### src/rtl/abs_diff_sad_acc.sv
// Streaming absolute-difference unit with a block-wise SAD accumulator.
// A finished block result is held (input stalled) until the consumer takes it.
module abs_diff_sad_acc #(
    parameter int WIDTH     = 8,
    parameter int BLOCK_LEN = 16,
    parameter int SIGNED    = 0,
    parameter int SUM_W     = WIDTH + $clog2(BLOCK_LEN),
    parameter int CNT_W     = $clog2(BLOCK_LEN)
) (
    input  logic             clk,
    input  logic             rst,
    input  logic             clear,
    input  logic             in_valid,
    output logic             in_ready,
    input  logic [WIDTH-1:0] reff,
    input  logic [WIDTH-1:0] data,
    output logic [WIDTH-1:0] diff_out,
    output logic             diff_valid,
    output logic [SUM_W-1:0] sad_out,
    output logic             sad_valid,
    input  logic             sad_ready,
    output logic [CNT_W-1:0] sample_cnt
);

    typedef enum logic {ACCUM, HOLD} state_t;

    state_t           r_state;
    state_t           w_state_nxt;
    logic             r_in_ready;
    logic [WIDTH-1:0] r_diff;
    logic             r_diff_valid;
    logic [SUM_W-1:0] r_sad;
    logic             r_sad_valid;
    logic [SUM_W-1:0] r_acc;
    logic [CNT_W-1:0] r_cnt;

    logic             w_accept;
    logic             w_last;
    logic [WIDTH-1:0] w_diff;
    logic [SUM_W-1:0] w_acc_sum;

    // One extra bit holds any difference of two WIDTH-bit operands, signed or not.
    function automatic logic [WIDTH-1:0] abs_diff(input logic [WIDTH-1:0] a,
                                                  input logic [WIDTH-1:0] b);
        logic signed [WIDTH:0] ea;
        logic signed [WIDTH:0] eb;
        logic signed [WIDTH:0] d;
        logic signed [WIDTH:0] nd;
        ea = {(SIGNED != 0) & a[WIDTH-1], a};
        eb = {(SIGNED != 0) & b[WIDTH-1], b};
        d  = ea - eb;
        nd = -d;
        return d[WIDTH] ? nd[WIDTH-1:0] : d[WIDTH-1:0];
    endfunction

    assign w_accept  = in_valid && r_in_ready && !clear;
    assign w_last    = (r_cnt == CNT_W'(BLOCK_LEN - 1));
    assign w_diff    = abs_diff(reff, data);
    assign w_acc_sum = r_acc + SUM_W'(w_diff);

    always_comb begin
        w_state_nxt = r_state;
        if (clear) begin
            w_state_nxt = ACCUM;
        end else begin
            case (r_state)
                ACCUM:   if (w_accept && w_last) w_state_nxt = HOLD;
                HOLD:    if (sad_ready) w_state_nxt = ACCUM;
                default: w_state_nxt = ACCUM;
            endcase
        end
    end

    // in_ready is registered from the next state, so sad_ready never reaches it combinationally.
    always_ff @(posedge clk or posedge rst) begin
        if (rst) begin
            r_state    <= ACCUM;
            r_in_ready <= 1'b0;
        end else begin
            r_state    <= w_state_nxt;
            r_in_ready <= (w_state_nxt == ACCUM);
        end
    end

    always_ff @(posedge clk or posedge rst) begin
        if (rst) begin
            r_diff       <= '0;
            r_diff_valid <= 1'b0;
            r_sad        <= '0;
            r_sad_valid  <= 1'b0;
            r_acc        <= '0;
            r_cnt        <= '0;
        end else if (clear) begin
            r_diff_valid <= 1'b0;
            r_sad_valid  <= 1'b0;
            r_acc        <= '0;
            r_cnt        <= '0;
        end else begin
            r_diff_valid <= w_accept;
            if (w_accept) begin
                r_diff <= w_diff;
                if (w_last) begin
                    r_sad       <= w_acc_sum;
                    r_sad_valid <= 1'b1;
                    r_acc       <= '0;
                    r_cnt       <= '0;
                end else begin
                    r_acc <= w_acc_sum;
                    r_cnt <= r_cnt + CNT_W'(1);
                end
            end else if (r_state == HOLD && sad_ready) begin
                r_sad_valid <= 1'b0;
            end
        end
    end

    assign in_ready   = r_in_ready;
    assign diff_out   = r_diff;
    assign diff_valid = r_diff_valid;
    assign sad_out    = r_sad;
    assign sad_valid  = r_sad_valid;
    assign sample_cnt = r_cnt;

endmodule

### config.mk
export PLATFORM = ihp-sg13g2
export DESIGN_NAME = abs_diff_sad_acc
export DESIGN_NICKNAME = d
export VERILOG_FILES = /design/src/rtl/abs_diff_sad_acc.sv
export SDC_FILE = /design/constraint.sdc
export NUM_CORES = 1
export LEC_CHECK = 0
export BUFFER_PORTS_ARGS = -buffer_cell sg13g2_buf_2
export CORE_ASPECT_RATIO = 0.5
export CORE_MARGIN = 22
export CORE_UTILIZATION = 58
export CTS_CLUSTER_SIZE = 6
export DETAILED_ROUTE_END_ITERATION = 10
export PLACE_DENSITY_LB_ADDON = 0.12
export SYNTH_ARGS = -nofsm -noshare
export SYNTH_HDL_FRONTEND = slang
export SYNTH_SLANG_ARGS = --single-unit
### constraint.sdc
create_clock -name clk -period 2.45 [get_ports clk]
set_clock_uncertainty 0.05 [all_clocks]
set_input_delay 0.3675 -clock clk [delete_from_list [all_inputs] [get_ports clk]]
set_output_delay 0.3675 -clock clk [all_outputs]
set_load 0.01 [all_outputs]
==> impl_metrics.env, run 1 <==
export IMPL_run_status="complete, no violations"
export IMPL_max_cap_viol_count=0
export IMPL_hp_start="sad_out[1]"
export IMPL_start_util_pct=59.2
export IMPL_yosysTopAreaCell="dfrbpq_1"
export IMPL_place_inst=425
export IMPL_cts_tree="built"
export IMPL_setup_viol=0
export IMPL_wl_per_cell_um=22.5
export IMPL_grt_ovfl_total=0
export IMPL_cp_common_cell="nand4_1"
export IMPL_power_mw=1.84
export IMPL_gp_congestion=0.543
export IMPL_fanout_violations=0
export IMPL_dp_slack_ps=-100
export IMPL_taps=0
export IMPL_die_area_um2=19100
export IMPL_p_sw_share_pct=25.9
export IMPL_worstRegToRegCells=7
export IMPL_reg2reg_slack_ps=770
export IMPL_leakagePower_nw=191
export IMPL_internal_power_mw=1.36
export IMPL_hold_viol=0
export IMPL_synth_top_area_share_pct=39.5
export IMPL_p_switching_uw=476
export IMPL_critical_path_class="input pin to flip-flop"
export IMPL_grt_pass1_vias=2678
export IMPL_fmax_ghz=0.438
export IMPL_drive_above_1_share_pct=16.3
export IMPL_final_cell_mix="50 x buf_2, 49 x buf_1, 40 x dfrbpq_1, 37 x o21ai_1, 36 x nand2_1"
export IMPL_power_share_sequential_pct=56.9
export IMPL_crit_family="simple AND/OR/NAND/NOR gates"
export IMPL_ir_drop_uv=6970
export IMPL_worstHoldPathCells=2
export IMPL_ys_seq_elements=40
export IMPL_drt_iter0_drc=138
export IMPL_postCtsHoldBufs=0
export IMPL_synthToLayoutAreaGrowth_pct=17.2
export IMPL_dr_wl_metal4_um=439
export IMPL_worst_ep_required_time_ps=2500
export IMPL_p_comb_share_pct=27.9
export IMPL_layout_commonest_cell="buf_2"
export IMPL_p_clk_share_pct=15.2
export IMPL_endpoint_kind="flip-flop"
export IMPL_io_buffers=47
export IMPL_cts_root_buf="buf_4"
export IMPL_worstPathCellList="buf_2, xor2_1, nor4_1, a22oi_1, buf_2, a21oi_1, nor3_1, o21ai_1, nand4_1, a21o_2, nand4_1, nand4_1, buf_8, mux2_1, nand4_1"
export IMPL_io_pins=48
export IMPL_worstHoldPathType="flip-flop to flip-flop"
export IMPL_grt_antenna_before_repair=0
export IMPL_cts_htree_levels=3
export IMPL_final_cell_area_um2=5820
export IMPL_drc=0
export IMPL_hpwl_um=8000
export IMPL_r2r_end="r_acc[5]"
export IMPL_fin_cells=436
export IMPL_placed_area_um2=5660
export IMPL_synthCells=338
export IMPL_setup_tns_ps=0
export IMPL_worstSetupStartpointType="input pin"
export IMPL_syn_nets=359
export IMPL_viasPerCell=6.15
export IMPL_clock_path_buffers=2
export IMPL_path_buf_inv=3
export IMPL_nets=459
export IMPL_fin_ws_ps=166
export IMPL_synth_area_um2=4960
export IMPL_syn_area_per_cell_um2=14.7
export IMPL_r2r_start="in_ready"
export IMPL_ant_nets=0
export IMPL_post_route_period_util_pct=93.2
export IMPL_route_metal3_wl_um=4370
export IMPL_min_to="sad_out[1]"
export IMPL_diodes=0
export IMPL_period_minus_slack_ps=2280
export IMPL_arrival_ps=2340
export IMPL_ys_warn_count=1
export IMPL_finalMaxSlewViolations=0
export IMPL_drt_first_pass_iters=4
export IMPL_fin_util_pct=69.4
export IMPL_via_count=2683
export IMPL_slowest_delay_ps=220
export IMPL_synth_distinct_cells=33
export IMPL_power_density_nw_per_um2=316
export IMPL_critical_path_max_fanout=8
export IMPL_clk_latency_ps=240
export IMPL_fp_dieW_um=175
export IMPL_rsz0062_at_grt="false"
export IMPL_grt_total_usage_pct=7.03
export IMPL_drt_metal2_wl_um=4990
export IMPL_cpMaxStageDelayCell="nor4_1"
export IMPL_grt_max_degree=9
export IMPL_whs_ps=235
export IMPL_clk_pin_slew_ps=40
export IMPL_synth_area_top_cells="dfrbpq_1 39%, o21ai_1 6.8%, xnor2_1 6.4%"
export IMPL_wirelength_um=9800
export IMPL_core_um2=8390
export IMPL_tightest_slew_ps=368
export IMPL_rows=17
export IMPL_clock_sinks=40
export IMPL_cts_made_buffers=9
export IMPL_fp_dieH_um=109
export IMPL_slew_headroom_pct=85.3
export IMPL_grt_pass1_wl_um=15800
export IMPL_synth_seq_area_share_pct=39.5
## synthesized netlist by cell type
library cell and instances:
buf_1 7, nand2_1 36, mux2_2 1, a21o_1 9, dfrbpq_1 40, nand4_1 10
xor2_1 12, nand3b_1 5, a21oi_2 1, o21ai_1 37, nor3_1 9, nand2b_1 14
and4_2 1, nand3_1 9, and3_1 1, or2_1 6, or2_2 2, a221oi_1 6
a21o_2 1, mux2_1 13, buf_8 1, nor2_2 1, and2_1 9, nor2_1 31
a21oi_1 18, nor2b_2 2, buf_4 3, a22oi_1 4, or3_1 1, nor2b_1 9
nor4_1 1, xnor2_1 22, inv_1 16
## cell type report
cell class                 count  area (um2)
clock buffer                   9         131
timing repair buffer         100         833
inverter                      16        87.1
sequential                    40        1960
fill                         431        2570
multi-input combinational    271        2810
## registers in the layout, summed over array words and instances (netlist names)
name	count
diff_valid	1
sample_cnt	4
in_ready	1
sad_out	12
r_acc	12
diff_out	8
sad_valid	1
r_state	1
## what timing repair did
action	in CTS	in global routing
resized for setup	0	2
setup buffers	0	2
endpoints found under the hold margin	0	0
setup endpoints to repair	0	6
## power groups by stage
stage	clock network, mW	logic [mW]	registers [mW]
final	0.280	0.513	1.05
after global routing	0.310	0.561	1.06
after CTS	0.284	0.508	1.05
after detailed placement	0	0.508	1.06
after global placement	0	0.485	1.06
after floorplan	0	0.338	1.05
## logic make-up (layout without fill, tap and decap cells)
| kind of cell | count (synthesis) | in the layout | share of synthesized area [%] |
|---|---|---|---|
| and+or+nand+nor | 147 | 147 | 25.7 |
| AOI/OAI and AO/OA | 76 | 76 | 15.6 |
| DFF | 40 | 40 | 39.5 |
| xor gates and xnor gates | 34 | 34 | 9.94 |
| buffers and inverters | 27 | 125 | 4.13 |
| muxes | 14 | 14 | 5.15 |
## metal layers
| metal | vias up | global-route usage (%) | part of all wire [%] |
|---|---|---|---|
| Metal5 | - | 0 | 0 |
| Metal4 | 0 | 0 | 4.5 |
| Metal3 | 98 | 11.0 | 45 |
| Metal2 | 1194 | 17.9 | 51 |
| Metal1 | 1391 | - | - |
## worst register-to-register path, stage by stage (launching register included)
cell and delay, ps:
dfrbpq_1 230, nand2_1 140, nor2_1 330, nand2_1 310, buf_1 220, o21ai_1 150
nand2_1 80, o21ai_1 40
## worst max path at each step
stage          startpoint  cells after the start  slack [ps]          end
2_1_floorplan     data[3]                     15         140  sad_out[11]
3_3_place_gp      data[0]                     17        -0.3     r_acc[9]
3_5_place_dp      data[0]                     16        -100  sad_out[11]
4_1_cts           data[0]                     16         150  sad_out[11]
5_1_grt           data[0]                     18          30     r_acc[8]
6_report          data[5]                     15         170  sad_out[11]
No activity file was read; power rests on OpenSTA's default activity.
==> run 2, diff against run 1 <==
- CORE_ASPECT_RATIO: 0.5 -> 0.75
==> run 2 against run 1 <==
  * Highest routed layer unchanged
  * Hold slack about the same
  * Die area decreased by 2.1%
  * Combinational power increased by 8.2%
  * Critical path type unchanged
==> impl_metrics.env, run 2 (synthesis results as in run 1) <==
export IMPL_arrival_ps=2370
export IMPL_drc=0
export IMPL_layout_commonest_cell="buf_1"
export IMPL_final_fill_count=410
export IMPL_clk_pin_slew_ps=40
export IMPL_gp_congestion=0.492
export IMPL_cp_common_cell="nand4_1"
export IMPL_cts_made_buffers=9
export IMPL_hold_viol=0
export IMPL_viasPerCell=5.85
export IMPL_die_area_um2=18700
export IMPL_ant_nets=0
export IMPL_post_route_period_util_pct=94.6
export IMPL_grt_ovfl_total=0
export IMPL_grt_max_degree=9
export IMPL_via_count=2684
export IMPL_cts_root_buf="buf_4"
export IMPL_worstSetupStartpointType="input pin"
export IMPL_io_buffers=47
export IMPL_clock_sinks=40
export IMPL_run_status="complete, no violations"
export IMPL_io_pins=48
export IMPL_grt_pass1_wl_um=16300
export IMPL_critical_path_max_fanout=8
export IMPL_clock_path_buffers=2
export IMPL_rows=21
export IMPL_placed_area_um2=5760
export IMPL_cts_htree_levels=3
export IMPL_wl_per_cell_um=22.2
export IMPL_max_cap_viol_count=0
export IMPL_fmax_ghz=0.432
export IMPL_worstHoldPathType="flip-flop to flip-flop"
export IMPL_start_util_pct=58.7
export IMPL_whs_ps=235
export IMPL_taps=0
export IMPL_finalMaxSlewViolations=0
export IMPL_crit_family="compound AO/OA/AOI/OAI gates"
export IMPL_final_cell_mix="68 x buf_1, 50 x buf_2, 40 x dfrbpq_1, 37 x o21ai_1, 36 x nand2_1"
export IMPL_wirelength_um=10200
export IMPL_setup_viol=0
export IMPL_fp_dieH_um=124
export IMPL_endpoint_kind="flip-flop"
export IMPL_worstPathCellList="buf_8, nor2b_2, a221oi_1, buf_2, a21oi_2, o21ai_1, a221oi_1, o21ai_1, nand4_1, nand4_1, a21o_2, nand4_1, nand4_1, buf_4, buf_8, xnor2_1, o21ai_1"
export IMPL_final_cell_area_um2=6100
export IMPL_drt_first_pass_iters=4
export IMPL_grt_total_usage_pct=7.62
export IMPL_slowest_delay_ps=310
export IMPL_cts_tree="built"
export IMPL_slew_headroom_pct=86.8
export IMPL_fp_dieW_um=151
export IMPL_worst_ep_required_time_ps=2500
export IMPL_power_density_nw_per_um2=309
export IMPL_hpwl_um=8080
export IMPL_path_buf_inv=4
export IMPL_core_um2=8460
export IMPL_clk_latency_ps=230
export IMPL_setup_tns_ps=0
export IMPL_period_minus_slack_ps=2320
export IMPL_cpMaxStageDelayCell="a221oi_1"
export IMPL_grt_pass1_vias=2739
export IMPL_ir_drop_uv=2550
export IMPL_grt_antenna_before_repair=0
export IMPL_leakagePower_nw=183
export IMPL_diodes=0
export IMPL_drt_iter0_drc=81
export IMPL_drive_above_1_share_pct=16.8
export IMPL_tightest_slew_ps=331
export IMPL_fanout_violations=0
export IMPL_rsz0062_at_grt="true"
export IMPL_nets=482
export IMPL_synthToLayoutAreaGrowth_pct=22.8
export IMPL_critical_path_class="input pin to flip-flop"
[run 2: worst register-to-register path: stages (launching register included)]
cell and delay (ps):
dfrbpq_1 210, and2_1 120, or2_1 160, nand4_1 70, nand4_1 160, a21o_2 180, nand4_1 50, nand4_1 120
buf_4 120, buf_8 80, xnor2_1 90, o21ai_1 80
[run 2: repair_timing]
item | CTS | global route
gates resized for setup | 0 | 15
setup endpoints to repair | 0 | 14
hold buffers | 0 | 0
setup buffers | 0 | 11
[run 2: path summary, 6_finish.rpt]
path | start | to | slack, ps | cells after the start
worst max-delay path | data[0] | sad_out[9] | 130 | 17
worst min-delay path | sad_out[9] | sad_out[9] | 230 | 2
worst max register to register | r_acc[0] | sad_out[9] | 850 | 11
worst min register to register | sad_out[9] | sad_out[9] | 230 | 2
max in group asynchronous | rst | diff_out[0] | 1430 | 4
min in group asynchronous | rst | sample_cnt[0] | 450 | 2
[run 2: report_power, final]
part	total (mW)	internal [mW]	switching, mW
Combinational	0.555	0.261	0.294
Clock	0.279	0.134	0.144
Sequential	1.05	0.994	0.0531
Total	1.88	1.39	0.491
[run 2: routing by layer]
metal   vias up  wire length, um  track usage (%)
Metal1     1432                -                -
Metal2     1215             5280             18.0
Metal3       37             4750             12.9
Metal4        0              135                0
Metal5        -                0                0
[run 2: per-stage QoR]
step | util [%] | power (mW) | instances | setup slack (ps)
4_1_cts | 69.7 | 1.86 | 450 | 96.9
5_1_grt | 72.1 | 1.98 | 459 | -46.0
6_report | 72.1 | 1.88 | 459 | 133
3_5_place_dp | 68.1 | 1.58 | 441 | -136
2_1_floorplan | - | 1.39 | 338 | 136
3_3_place_gp | 68.1 | 1.57 | 441 | -63.1
[run 2: area by class of cell]
cell class | instances | area [um2] | share of cell area [%]
clock buffers | 9 | 131 | 2.14
repair buffers | 123 | 1100 | 18.0
multi-input cells | 271 | 2820 | 46.3
flip-flops and latches | 40 | 1960 | 32.1
inverters | 16 | 87.1 | 1.43
==> run 3, diff against run 2 <==
- ABC_AREA: not set -> 1
- clock period: 2.45 -> 2.75 ns (I/O delays scaled with it)
==> run 3 against run 2 <==
  * Total power down 17%
  * Count of clock-buffer cells in the layout unchanged
  * Sequential share of layout area rose by 9.4 points
  * Combinational power shrank 29%
  * Non-clock buffer count down 59
  * Register-to-register slack improved by 310 ps
  * Worst setup slack better by 140 ps
  * Clock power down 13%
  * Highest routed layer unchanged
==> impl_metrics.env, run 3 <==
export IMPL_p_sw_share_pct=24.7
export IMPL_whs_ps=246
export IMPL_synth_comb_area_leader="simple AND/OR/NAND/NOR gates"
export IMPL_reg2reg_slack_ps=1160
export IMPL_wl_per_cell_um=21.2
export IMPL_grt_max_degree=9
export IMPL_syn_nets=290
export IMPL_ys_seq_elements=40
export IMPL_synth_seq_area_share_pct=48.1
export IMPL_internal_power_mw=1.17
export IMPL_critical_path_class="input pin to flip-flop"
export IMPL_period_minus_slack_ps=2480
export IMPL_power_share_sequential_pct=59.1
export IMPL_ir_drop_uv=3870
export IMPL_power_density_nw_per_um2=330
export IMPL_cts_root_buf="buf_4"
export IMPL_fin_cells=338
export IMPL_cp_common_cell="nand2_2"
export IMPL_synthCells=269
export IMPL_cts_htree_levels=3
export IMPL_yosysMostFrequentCell="nand2_1"
export IMPL_start_util_pct=58.8
export IMPL_final_cell_mix="48 x nand2_1, 47 x buf_2, 40 x dfrbpq_1, 31 x inv_1, 22 x nor2_1"
export IMPL_drive_above_1_share_pct=23.7
export IMPL_rows=19
export IMPL_dp_slack_ps=17.0
export IMPL_p_clk_share_pct=15.7
export IMPL_grt_ovfl_total=0
export IMPL_slowest_delay_ps=160
export IMPL_nets=361
export IMPL_setup_viol=0
export IMPL_ys_warn_count=1
export IMPL_clock_path_buffers=2
export IMPL_leakagePower_nw=162
export IMPL_max_cap_viol_count=0
export IMPL_yosysTopAreaCell="dfrbpq_1"
export IMPL_synth_top_area_share_pct=48.1
export IMPL_final_fill_count=355
export IMPL_fanout_violations=0
export IMPL_worstSetupStartpointType="input pin"
export IMPL_grt_pass1_wl_um=11400
export IMPL_fin_ws_ps=270
export IMPL_synth_flop_cell="dfrbpq_1"
export IMPL_hold_viol=0
export IMPL_diodes=0
export IMPL_wirelength_um=7160
export IMPL_register_area_um2=1960
export IMPL_finalMaxSlewViolations=0
export IMPL_arrival_ps=2540
export IMPL_synth_xor_area_share_pct=10.3
export IMPL_setup_tns_ps=0
export IMPL_place_inst=327
export IMPL_p_switching_uw=385
export IMPL_grt_pass1_vias=1892
export IMPL_rsz0062_at_grt="false"
export IMPL_syn_area_per_cell_um2=15.1
export IMPL_slew_headroom_pct=86.8
export IMPL_critical_path_max_fanout=5
export IMPL_p_comb_share_pct=25.2
export IMPL_gp_congestion=0.483
export IMPL_synth_area_top_cells="dfrbpq_1 48%, nand2_1 8.6%, xnor2_1 6.4%"
export IMPL_die_area_um2=16400
export IMPL_via_count=1794
export IMPL_yosys_area_share_simple_pct=24.2
export IMPL_tightest_slew_ps=330
export IMPL_grt_total_usage_pct=6.23
export IMPL_taps=0
export IMPL_drt_iter0_drc=36
export IMPL_viasPerCell=5.31
export IMPL_ant_nets=0
export IMPL_cts_made_buffers=9
export IMPL_endpoint_kind="flip-flop"
export IMPL_fp_dieW_um=141
export IMPL_hpwl_um=5840
export IMPL_cpMaxStageDelayCell="o21ai_1"
export IMPL_synth_compound_area_share_pct=8.29
export IMPL_layout_commonest_cell="nand2_1"
export IMPL_cts_tree="built"
export IMPL_io_pins=48
export IMPL_clk_latency_ps=220
export IMPL_clock_sinks=40
export IMPL_crit_family="simple AND/OR/NAND/NOR gates"
export IMPL_post_route_period_util_pct=90.2
export IMPL_synthToLayoutAreaGrowth_pct=16.0
export IMPL_muxShareOfSynthArea_pct=3.57
export IMPL_core_um2=6930
export IMPL_grt_antenna_before_repair=0
export IMPL_synth_distinct_cells=23
export IMPL_worst_ep_required_time_ps=2810
export IMPL_io_buffers=47
export IMPL_multiInputGateArea_um2=1890
export IMPL_placed_area_um2=4580
export IMPL_clk_pin_slew_ps=40
export IMPL_drt_first_pass_iters=4
export IMPL_netlist_top_cells_count="48 x nand2_1, 40 x dfrbpq_1, 31 x inv_1"
export IMPL_fp_dieH_um=117
export IMPL_worstHoldPathType="flip-flop to flip-flop"
export IMPL_final_cell_area_um2=4720
export IMPL_postCtsHoldBufs=0
export IMPL_run_status="complete, no violations"
export IMPL_postCtsResizedCells=0
export IMPL_synth_area_um2=4070
export IMPL_fmax_ghz=0.403
export IMPL_path_buf_inv=3
export IMPL_drc=0
-- run 3: cell types whose count changed after synthesis, sizes merged, moves of 8 or more --
cell / delta
and2: -9
nand4: -8
or2: -8
nand2: +28
o21ai: -18
a21o: -9
inv: +18
-- run 3: cell families after synthesis --
| group | count (synthesis) |
|---|---|
| simple gates | 118 |
| flops | 40 |
| buf+inv | 38 |
| compound gates | 36 |
| xor+xnor | 29 |
| mux | 8 |
-- run 3: power groups by stage --
stage               Sequential, mW  Combinational, mW  Clock [mW]
floorplan                    0.931              0.272           0
global placement             0.926              0.386           0
detailed placement           0.929              0.394           0
CTS                          0.921              0.396       0.248
global route                 0.927              0.443       0.269
finish                       0.920              0.393       0.244
-- run 3: through the flow --
stage / utilization [%] / power, mW
4_1_cts: 67.9 / 1.57
5_1_grt: 68.1 / 1.64
6_report: 68.1 / 1.56
2_1_floorplan: - / 1.20
3_5_place_dp: 66.0 / 1.32
3_3_place_gp: 66.0 / 1.31
-- run 3: worst min-delay path, delay by kind of cell, from the launching register on --
kind | cells | cell delay [ps]
AOI/OAI and AO/OA | 1 | 40
DFF | 1 | 180
and+or+nand+nor | 1 | 40
-- run 3: worst paths after layout --
path                       depth (start not counted)      from    endpoint
max                                               32   data[0]   r_acc[11]
min reg2reg                                        2  r_acc[5]    r_acc[5]
max reg2reg                                        7  in_ready  sad_out[0]
min                                                2  r_acc[5]    r_acc[5]
min in group asynchronous                          2       rst    r_acc[0]
max in group asynchronous                          5       rst     r_state
-- run 3: cell type report --
cell class / instances / area share, %
clock buffers: 9 / 2.77
repair buffers: 64 / 11.6
flip-flops and latches: 40 / 41.5
inverters: 34 / 4.11
multi-input cells: 191 / 40.0
-- run 3: per-layer routing --
metal / up-vias / routed length [um] / track usage (%)
Metal4: 0 / 81 / 0
Metal1: 1021 / - / -
Metal3: 12 / 3280 / 10.3
Metal2: 761 / 3800 / 15.1
Metal5: - / 0 / 0
-- run 3: what timing repair did --
action                                  in CTS  in global routing
setup buffers                                0                  2
endpoints found under the setup margin       0                  2
endpoints found under the hold margin        0                  0
